File: config.mk
export PLATFORM = asap7
export DESIGN_NAME = if_stage
export DESIGN_NICKNAME = d
export VERILOG_FILES = /design/src/rtl/if_stage.sv
export SDC_FILE = /design/constraint.sdc
export NUM_CORES = 1
export LEC_CHECK = 0
export BUFFER_PORTS_ARGS = -buffer_cell BUFx2_ASAP7_75t_R
export CORE_ASPECT_RATIO = 0.6
export CORE_MARGIN = 1
export CORE_UTILIZATION = 57
export CORNER = WC
export CTS_CLUSTER_DIAMETER = 8
export DETAILED_ROUTE_END_ITERATION = 8
export PLACE_DENSITY = 0.89
export SETUP_SLACK_MARGIN = 20.0
export SLEW_MARGIN = 30
export SYNTH_ARGS = -nofsm -noshare
export SYNTH_HDL_FRONTEND = slang
export SYNTH_SLANG_ARGS = --single-unit
File: constraint.sdc
# times in ps, capacitances in fF
create_clock -name clk -period 567 [get_ports clk]
set_clock_uncertainty 10 [all_clocks]
set_input_delay 85.05 -clock clk [delete_from_list [all_inputs] [get_ports clk]]
set_output_delay 85.05 -clock clk [all_outputs]
set_load 1 [all_outputs]
File: src/rtl/if_stage.sv
// if_stage: instruction fetch with single-outstanding imem handshake, one-entry skid buffer and IF/ID register
module if_stage #(
    parameter logic [31:0] RESET_PC  = 32'h0000_0000,
    parameter logic [31:0] NOP_INSTR = 32'h0000_0013
) (
    input  logic        clk,
    input  logic        rst,
    output logic        imem_req,
    output logic [31:0] imem_addr,
    input  logic        imem_ready,
    input  logic        imem_rvalid,
    input  logic [31:0] imem_rdata,
    input  logic        stall,
    input  logic        redirect_valid,
    input  logic [31:0] redirect_pc,
    output logic        id_valid,
    output logic [31:0] id_pc,
    output logic [31:0] id_instr,
    output logic [6:0]  id_opcode,
    output logic [2:0]  id_funct3,
    output logic [6:0]  id_funct7
);
    localparam logic [1:0] IDLE  = 2'd0;
    localparam logic [1:0] WAIT  = 2'd1;
    localparam logic [1:0] DRAIN = 2'd2;
    logic [1:0]  st;
    logic [31:0] fetch_pc, req_pc, buf_pc, buf_instr;
    logic        buf_valid, rsp_direct, rsp, accept;
    always_comb begin
        rsp_direct = !id_valid || !stall;
        rsp        = (st == WAIT) && imem_rvalid;
        imem_req   = !rst && !redirect_valid && !buf_valid && ((st == IDLE) || (rsp && rsp_direct));
        accept     = imem_req && imem_ready;
    end
    assign imem_addr = fetch_pc;
    assign id_opcode = id_instr[6:0];
    assign id_funct3 = id_instr[14:12];
    assign id_funct7 = id_instr[31:25];
    always_ff @(posedge clk) begin
        if (rst) begin
            fetch_pc  <= RESET_PC;
            req_pc    <= RESET_PC;
            st        <= IDLE;
            buf_valid <= 1'b0;
            buf_pc    <= 32'd0;
            buf_instr <= NOP_INSTR;
            id_valid  <= 1'b0;
            id_pc     <= 32'd0;
            id_instr  <= NOP_INSTR;
        end else if (redirect_valid) begin
            // a request still in flight must have its response swallowed in DRAIN
            fetch_pc  <= {redirect_pc[31:2], 2'b00};
            st        <= (st == IDLE || imem_rvalid) ? IDLE : DRAIN;
            buf_valid <= 1'b0;
            id_valid  <= 1'b0;
            id_instr  <= NOP_INSTR;
        end else begin
            if (accept) begin
                req_pc   <= fetch_pc;
                fetch_pc <= fetch_pc + 32'd4;
            end
            st <= accept ? WAIT : (st != IDLE && !imem_rvalid) ? st : IDLE;
            if (rsp_direct) begin
                id_valid  <= buf_valid || rsp;
                id_pc     <= buf_valid ? buf_pc : rsp ? req_pc : id_pc;
                id_instr  <= buf_valid ? buf_instr : rsp ? imem_rdata : NOP_INSTR;
                buf_valid <= 1'b0;
            end else if (rsp) begin
                buf_valid <= 1'b1;
                buf_pc    <= req_pc;
                buf_instr <= imem_rdata;
            end
        end
    end
endmodule

==> flow_metrics.py, run 1 <==
metrics = {
    "run_status": {
        "status": "completed",
    },
    "floorplanning": {
        "fp-row-count": 44,
        "core_area_sq_um": 239,
        "die_h_um": 14.1,
        "dieArea_sq_um": 312,
        "num_io_pins": 185,
        "start_util_pct": 58.2,
        "die_w_um": 22.2,
    },
    "routing": {
        "route.detailed.drc": 0,
        "vias": 10000,
        "drt_wl_total_um": 2900,
        "viasPerCell": 7.72,
        "avgRoutedWirePerCell_um": 2.24,
        "m2_length_um": 1230,
        "firstDrtPassIters": 4,
        "antenna_left": 0,
        "wl_m3_um": 1170,
        "wl_m4_um": 388,
        "drtIter0Drc": 317,
    },
    "setup_path": {
        "ff2ff_path_depth": 6,
        "cp.required_ps": 661,
        "regToRegSetupSlack_ps": 47,
        "worstSetupPathType": "flip-flop to flip-flop",
        "r2r_end": "imem_addr[24]",
        "crit_path_end_kind": "flip-flop",
        "r2r_start": "imem_addr[5]",
        "arrival_ps": 613,
        "cp-start-kind": "flip-flop",
        "crit_fanout": 7,
    },
    "placement": {
        "hpwl_um": 2100,
        "io_buffers": 178,
        "placed_area_sq_um": 142,
        "gp_congestion": 0.566,
    },
    "sta": {
        "maxSlewHeadroom_pct": 41.5,
        "final_hold_viol_count": 0,
        "fin_tns_setup_ps": 0,
        "post-route-period-util_pct": 91.6,
        "rsz0062_at_grt": "no",
        "drv_slew": 0,
        "min_period_ps": 520,
        "max_freq_mhz": 1920,
        "tightest_slew_ps": 187,
        "setup_viol": 0,
    },
    "power": {
        "total_power_w": 0.000658,
        "irDropWorstVdd_mv": 2.03,
        "p_per_area_nw_per_um2": 4360,
        "power_leakage_nw": 2020,
    },
    "cells_and_area": {
        "drive_gt1_share_pct": 40.6,
        "final_cell_mix": "BUFx2, DFFHQNx1, INVx1",
        "diodes": 0,
        "area.sequential_sq_um": 54.8,
        "layout_commonest_cell": "BUFx2",
        "fillCellCount": 1174,
        "fin_nets": 1265,
        "design_area_sq_um": 151,
        "area_growth_pct": 8.57,
        "multi_input_area_sq_um": 62.1,
    },
    "logic_synthesis": {
        "synth_top_area_cell": "DFFHQNx1",
        "synth_area_per_cell_sq_um": 0.122,
        "synth_warnings": 1,
        "synth_cell_types": 33,
        "syn_inst": 1136,
        "synth_area_leaders": "DFFHQNx1, OA211x2, BUFx2",
        "syn_area_sq_um": 139,
        "synth_top_cell_area_share_pct": 39.4,
        "yosysSeqAreaShare_pct": 39.4,
        "synth-seq-cells": 188,
    },
    "clock_network": {
        "cts-root-buf": "BUFx4",
        "clkSinkCount": 188,
        "cts_tree": "built",
        "insertion_delay_ps": 128,
        "cts.clk_slew.worst_paths_ps": 27,
        "cts_buffers": 17,
        "cts_buffer_depth": 2,
        "htreeDepth": 4,
    },
    "run": {
        "cap_violations": 0,
    },
    "global_routing": {
        "grt_pass1_vias": 8698,
        "grt_max_degree": 54,
        "grt_pass1_wl_um": 4460,
        "overflow": 0,
        "grtUsageTotal_pct": 11.1,
    },
    "worst_hold_path": {
        "hold_end": "imem_addr[27]",
        "hold_path_class": "primary input to flip-flop",
        "min_from": "redirect_pc[27]",
        "whs_path_depth": 3,
    },
}
==> stage by stage <==
stage | hold slack [ps] | utilization, % | worst slack, ps | instances
after floorplan | 64.7 | - | 32.6 | 1139
after CTS | 0.561 | 62.7 | 52.8 | 1277
after detailed placement | 67.2 | 59.3 | 55.3 | 1226
after global routing | 0.198 | 63.2 | 36.5 | 1296
final | 6.17 | 63.2 | 47.4 | 1296
after global placement | 67.2 | 59.3 | 59.5 | 1226
==> worst max-delay path, cell delays in order, from the launching register on <==
cell	delay, ps
DFFHQNx1	88
OR4x2	93
OR3x2	73
OR5x1	99
OR4x1	71
NAND2x1	20
AO32x1	39
==> power by group <==
group | leakage, nW | internal [W] | switching (W) | total [W]
clock | 117 | 0.000147 | 0.000122 | 0.000269
combinational | 1410 | 0.0000291 | 0.0000300 | 0.0000606
sequential | 490 | 0.000319 | 0.00000858 | 0.000328
total | 2020 | 0.000495 | 0.000160 | 0.000658
==> what timing repair did <==
| item | in CTS | in global routing |
|---|---|---|
| hold endpoints to repair | 20 | 19 |
| setup endpoints to repair | 0 | 0 |
| gates resized for setup | 0 | 0 |
| hold buffers | 19 | 19 |
| setup buffers | 0 | 0 |
==> state kept, by name, summed over array words and instances (netlist names) <==
name and flops:
st 2, id_pc 30, buf_pc 30, id_instr 32, buf_valid 1, imem_addr 30
buf_instr 32, req_pc 30, id_valid 1
==> routing by layer <==
metal  share of wire (%)  global-route usage [%]
M2                    42                    30.8
M3                    40                    17.4
M4                    13                    3.48
M5                   3.8                    3.36
M6                     0                       0
M7                     0                       0
==> cell type report <==
| type | count | share of cell area (%) |
|---|---|---|
| Multi-Input combinational cell | 595 | 41.1 |
| Inverter | 141 | 4.13 |
| Clock inverter | 10 | 1.25 |
| Timing Repair Buffer | 248 | 12.2 |
| Tap cell | 88 | 1.70 |
| Clock buffer | 22 | 3.13 |
| Sequential cell | 188 | 36.3 |
| Tie cell | 4 | 0.116 |
==> worst max path at each step <==
stage	depth (start not counted)	to	start	slack [ps]
floorplan	7	imem_addr[24]	imem_addr[2]	33
global placement	6	imem_addr[24]	imem_addr[5]	60
detailed placement	6	imem_addr[24]	imem_addr[5]	55
CTS	6	imem_addr[24]	imem_addr[5]	53
global route	6	imem_addr[24]	imem_addr[5]	37
finish	6	imem_addr[24]	imem_addr[5]	47
==> synth_stat cells, drive strengths merged <==
library cell and count:
AND2 8, AND3 10, AND4 16, AND5 1, AO21 65, AO22 11
AO221 2, AO222 1, AO32 23, AOI21 15, AOI211 33, BUF 211
DFFHQN 188, INV 141, NAND2 104, NOR2 46, OA21 25, OA211 128
OAI21 5, OAI22 6, OR2 41, OR3 32, OR4 20, OR5 2
TIELO 1, XNOR2 1
==> cell families (layout without fill, tap and decap cells) <==
group           count (synthesis)  after routing  share of synthesized area (%)
simple gates                  280            280                           18.1
buf+inv                       352            421                           15.9
other cells                     1              4                         0.0315
compound gates                314            314                           26.4
flops                         188            188                           39.4
xor+xnor                        1              1                          0.115
No activity file was read; power rests on OpenSTA's default activity.
==> run 2, diff against run 1 <==
- PLACE_DENSITY: 0.89 -> 0.82
==> flow_metrics.py, run 2 (synthesis gave the netlist of run 1 again) <==
metrics = {
    "cells_and_area": {
        "final_cell_mix": "BUFx2, DFFHQNx1, INVx1",
        "fin_nets": 1252,
        "multi_input_area_sq_um": 62.1,
        "layout_commonest_cell": "BUFx2",
        "drive_gt1_share_pct": 39.9,
        "area_growth_pct": 7.08,
        "finalNonFillerCells": 1281,
        "reg_top3": "buf_instr (32), id_instr (32)",
        "fillCellCount": 1209,
        "diodes": 0,
        "fin_util_pct": 62.4,
        "design_area_sq_um": 149,
        "area.sequential_sq_um": 54.8,
    },
    "global_routing": {
        "grt_pass1_wl_um": 4510,
        "grt_max_degree": 65,
        "grtUsageTotal_pct": 11.2,
        "overflow": 0,
        "grt_pass1_vias": 8810,
    },
    "setup_path": {
        "crit_path_end_kind": "flip-flop",
        "worstSetupPathType": "flip-flop to flip-flop",
        "crit_fanout": 7,
        "arrival_ps": 607,
        "cp-start-kind": "flip-flop",
        "cp.required_ps": 659,
    },
    "power": {
        "power.share.switching_pct": 23.5,
        "switchingPower_w": 0.000151,
        "comb_power_share_pct": 9.3,
        "power_leakage_nw": 2000,
        "irDropWorstVdd_mv": 2.01,
        "total_power_w": 0.000641,
        "p_clk_share_pct": 39.5,
        "p_per_area_nw_per_um2": 4310,
        "intPower_w": 0.000488,
        "power_frac_seq_pct": 51.3,
    },
    "routing": {
        "m2_length_um": 1240,
        "drtIter0Drc": 439,
        "wl_m3_um": 1190,
        "drt_wl_total_um": 2910,
        "route.detailed.drc": 0,
        "antenna_left": 0,
        "vias": 9931,
        "wl_m4_um": 380,
        "avgRoutedWirePerCell_um": 2.27,
        "firstDrtPassIters": 4,
        "viasPerCell": 7.75,
    },
    "sta": {
        "fin_tns_setup_ps": 0,
        "max_freq_mhz": 1940,
        "post-route-period-util_pct": 90.9,
        "final_hold_viol_count": 0,
        "drv_slew": 0,
        "maxSlewHeadroom_pct": 42.2,
        "setup_viol": 0,
        "min_period_ps": 515,
        "rsz0062_at_grt": "no",
        "tightest_slew_ps": 185,
    },
    "clock_network": {
        "htreeDepth": 4,
        "cts.clk_slew.worst_paths_ps": 26,
        "clkSinkCount": 188,
        "cts_tree": "built",
        "cts-root-buf": "BUFx4",
        "cts_buffer_depth": 2,
        "cts_buffers": 17,
        "insertion_delay_ps": 127,
    },
    "floorplanning": {
        "die_h_um": 14.1,
        "start_util_pct": 58.2,
        "num_io_pins": 185,
        "fp-row-count": 44,
        "dieArea_sq_um": 312,
        "core_area_sq_um": 239,
        "die_w_um": 22.2,
    },
    "run_status": {
        "status": "completed",
    },
    "placement": {
        "io_buffers": 178,
        "hpwl_um": 2050,
        "placed_area_sq_um": 142,
        "dp_cells": 1226,
        "gp_congestion": 0.561,
    },
    "run": {
        "cap_violations": 0,
    },
    "worst_hold_path": {
        "hold_path_class": "primary input to flip-flop",
    },
}
[run 2: cell count changes in the layout (fill, tap and decap cells not counted), sizes merged]
cell,before,now
BUF,270,259
CKINVDC,4,0
[run 2: timing repair]
action,4_1_cts,5_1_grt
setup buffers,0,0
gates resized for setup,0,0
endpoints found under the hold margin,15,10
hold buffers,15,10
[run 2: per-layer routing]
layer / part of all wire, % / track usage [%] / up-vias
M2: 43 / 30.6 / 5219
M3: 41 / 18.2 / 743
M4: 13 / 3.87 / 149
M5: 3.4 / 2.72 / 0
M7: 0 / 0 / -
M6: 0 / 0 / 0
M1: - / - / 3820
[run 2: layout make-up]
class	count	area share (%)
Inverter	141	4.19
Multi-Input combinational cell	595	41.7
Clock buffer	24	3.20
Timing Repair Buffer	235	11.9
Tap cell	88	1.72
Tie cell	4	0.118
Clock inverter	6	0.372
Sequential cell	188	36.8
[run 2: worst paths after layout]
path / slack [ps] / depth (start not counted) / startpoint / endpoint
setup / recovery: 52 / 6 / imem_addr[5] / imem_addr[24]
setup reg to reg: 52 / 6 / imem_addr[5] / imem_addr[24]
hold reg to reg: 67 / 1 / id_instr[28] / id_instr[28]
hold / removal: 6 / 3 / imem_rdata[16] / buf_instr[16]
[run 2: worst max-delay path, cell delays in order, from the launching register on]
cell and delay [ps]:
DFFHQNx1 88, OR4x2 94, OR3x2 72, OR5x1 98, OR4x1 70, NAND2x1 19, AO32x1 39
[run 2: through the flow]
step | worst slack [ps] | hold slack, ps
6_report | 51.7 | 6.37
5_1_grt | 43.4 | 0.0117
4_1_cts | 55.6 | 0.174
3_5_place_dp | 58.8 | 68.5
3_3_place_gp | 62.9 | 67.1
2_1_floorplan | 32.6 | 64.7
[run 2: power by group through the flow]
stage | clock network, W | logic, W | registers, W
floorplan | 0 | 0.0000453 | 0.000337
global placement | 0 | 0.0000565 | 0.000339
detailed placement | 0 | 0.0000570 | 0.000339
CTS | 0.000254 | 0.0000586 | 0.000328
global route | 0.000264 | 0.0000627 | 0.000329
finish | 0.000253 | 0.0000595 | 0.000329
==> run 3, diff against run 2 <==
--- a/config.mk
+++ b/config.mk
@@ -7,12 +7,15 @@
 export LEC_CHECK = 0
 export BUFFER_PORTS_ARGS = -buffer_cell BUFx2_ASAP7_75t_R
+export CELL_PAD_IN_SITES_DETAIL_PLACEMENT = 0
+export CELL_PAD_IN_SITES_GLOBAL_PLACEMENT = 2
 export CORE_ASPECT_RATIO = 0.6
 export CORE_MARGIN = 1
-export CORE_UTILIZATION = 57
+export CORE_UTILIZATION = 36
 export CORNER = WC
 export CTS_CLUSTER_DIAMETER = 8
 export DETAILED_ROUTE_END_ITERATION = 8
-export PLACE_DENSITY = 0.82
+export PLACE_DENSITY_LB_ADDON = 0.1
 export SETUP_SLACK_MARGIN = 20.0
+export SKIP_LAST_GASP = 1
 export SLEW_MARGIN = 30
 export SYNTH_ARGS = -nofsm -noshare
==> constraint.sdc (replaced) <==
# times in ps, capacitances in fF
create_clock -name clk -period 567 [get_ports clk]
set_clock_uncertainty 10 [all_clocks]
set_input_delay 28.35 -clock clk [delete_from_list [all_inputs] [get_ports clk]]
set_output_delay 28.35 -clock clk [all_outputs]
set_load 1 [all_outputs]
==> flow_metrics.py, run 3 (synthesis gave the netlist of run 1 again) <==
metrics = {
    "placement": {
        "place_ws_ps": 53.1,
        "gp_congestion": 0.544,
        "hpwl_um": 2350,
        "io_buffers": 178,
    },
    "sta": {
        "maxSlewHeadroom_pct": 36.8,
        "min_period_ps": 522,
        "drv_slew": 0,
        "finalWorstSetupSlack_ps": 44.5,
        "post-route-period-util_pct": 92.1,
        "fin_tns_setup_ps": 0,
        "final_hold_viol_count": 0,
        "max_freq_mhz": 1910,
        "rsz0062_at_grt": "no",
        "setup_viol": 0,
        "tightest_slew_ps": 202,
    },
    "clock_network": {
        "insertion_delay_ps": 116,
        "cts_buffers": 17,
        "cts-root-buf": "BUFx8",
        "htreeDepth": 4,
        "postCtsResizedCells": 0,
        "cts_hold_buf": 132,
        "clkSinkCount": 188,
        "cts_tree": "built",
        "cts.clk_slew.worst_paths_ps": 22,
        "cts_buffer_depth": 2,
        "cts_setup_buffers": 0,
    },
    "setup_path": {
        "worstSetupPathType": "flip-flop to flip-flop",
        "worst-path-buf-inv": 1,
        "cp_top_family": "simple AND/OR/NAND/NOR gates",
        "r2r_start": "imem_addr[5]",
        "crit_chain": "OR4x2, OR4x2, OR4x1, OAI21x1, AOI21x1, AO221x1, BUFx2",
        "crit_path_frequent_cell": "OR4x2",
        "crit_fanout": 9,
        "ff2ff_path_depth": 7,
        "crit_path_end_kind": "flip-flop",
        "r2r_end": "imem_addr[30]",
        "cp.required_ps": 662,
        "cp-start-kind": "flip-flop",
        "cpPeakStageDelay_ps": 98,
        "regToRegSetupSlack_ps": 45,
        "cp_slowest_cell": "OR4x2",
        "worstSetupStartpoint": "imem_addr[5]",
        "arrival_ps": 617,
    },
    "global_routing": {
        "grtUsageTotal_pct": 8.67,
        "grt_pass1_vias": 9387,
        "grt_max_degree": 53,
        "grt_pass1_wl_um": 5170,
        "overflow": 0,
    },
    "floorplanning": {
        "die_w_um": 27.4,
        "die_h_um": 17.2,
        "core_area_sq_um": 383,
        "dieArea_sq_um": 471,
        "fp-row-count": 56,
        "num_io_pins": 185,
        "start_util_pct": 36.3,
    },
    "routing": {
        "route.detailed.drc": 0,
        "drtIter0Drc": 190,
        "avgRoutedWirePerCell_um": 2.37,
        "antenna_left": 0,
        "firstDrtPassIters": 4,
        "viasPerCell": 7.07,
        "drt_wl_total_um": 3430,
        "vias": 10200,
    },
    "power": {
        "irDropWorstVdd_mv": 2.28,
        "power_leakage_nw": 2170,
        "power_frac_seq_pct": 43.8,
        "p_clk_share_pct": 46.8,
        "comb_power_share_pct": 9.4,
        "intPower_w": 0.000575,
        "power.share.switching_pct": 23.3,
        "switchingPower_w": 0.000176,
        "p_per_area_nw_per_um2": 4660,
    },
    "cells_and_area": {
        "fillCellCount": 2013,
        "area.sequential_sq_um": 54.8,
        "layout_commonest_cell": "BUFx2",
        "reg_top3": "buf_instr (32), id_instr (32)",
        "multi_input_area_sq_um": 62.1,
        "fin_nets": 1364,
        "drive_gt1_share_pct": 45.1,
        "final_cell_mix": "BUFx2, DFFHQNx1, INVx1",
        "diodes": 0,
        "area_growth_pct": 16.1,
    },
    "worst_hold_path": {
        "hold_path_class": "primary input to flip-flop",
        "whs_path_depth": 3,
        "min_from": "rst",
        "hold_end": "req_pc[18]",
    },
    "run_status": {
        "status": "completed",
    },
    "run": {
        "cap_violations": 0,
    },
}
[run 3: cell types whose count changed in the layout (fill, tap and decap cells not counted), moves of 2 or more]
cell / change
INVx6: +2
BUFx2: +114
INVx5: -2
BUFx16f: +16
BUFx4f: -2
BUFx10: -15
BUFx3: -2
[run 3: tightest hold or removal path, stage by stage]
cell	delay, ps
BUFx2	22
BUFx5	65
AOI211x1	30
[run 3: per-layer routing]
layer,GRT usage (%),up-vias,wire length (um)
M2,24.7,5556,1790
M7,0,-,0
M6,0,0,0
M1,-,4046,-
M5,2.48,0,114
M3,13.5,492,1310
M4,2.32,142,219
[run 3: power groups by stage]
stage | combinational, W | clock [W] | sequential [W]
5_1_grt | 0.0000750 | 0.000366 | 0.000330
3_5_place_dp | 0.0000593 | 0 | 0.000339
4_1_cts | 0.0000714 | 0.000357 | 0.000329
6_report | 0.0000707 | 0.000353 | 0.000329
3_3_place_gp | 0.0000594 | 0 | 0.000339
2_1_floorplan | 0.0000453 | 0 | 0.000337
[run 3: stage by stage]
step                      cells  hold slack, ps  utilization (%)  total power [W]  instance area, sq um
after global routing       1448            1.41             42.1         0.000771                   161
final                      1448            6.68             42.1         0.000753                   161
after floorplan            1139            28.5                -         0.000382                   139
after CTS                  1448            2.81             42.1         0.000758                   161
after global placement     1284            59.9             37.5         0.000399                   144
after detailed placement   1284            58.8             37.5         0.000398                   144
[run 3: worst max-delay path by stage]
stage | end | slack, ps | cells after the start
2_1_floorplan | imem_addr[24] | 33 | 7
3_3_place_gp | imem_addr[24] | 56 | 6
3_5_place_dp | imem_addr[24] | 53 | 6
4_1_cts | imem_addr[30] | 45 | 7
5_1_grt | imem_addr[30] | 31 | 7
6_report | imem_addr[30] | 45 | 7
[run 3: area by class of cell]
cell class / instances / share of cell area (%)
Clock buffer: 25 / 4.45
Clock inverter: 7 / 0.578
Inverter: 141 / 3.88
Multi-Input combinational cell: 595 / 38.5
Sequential cell: 188 / 34.0
Tap cell: 141 / 2.55
Tie cell: 4 / 0.108
Timing Repair Buffer: 347 / 16.0
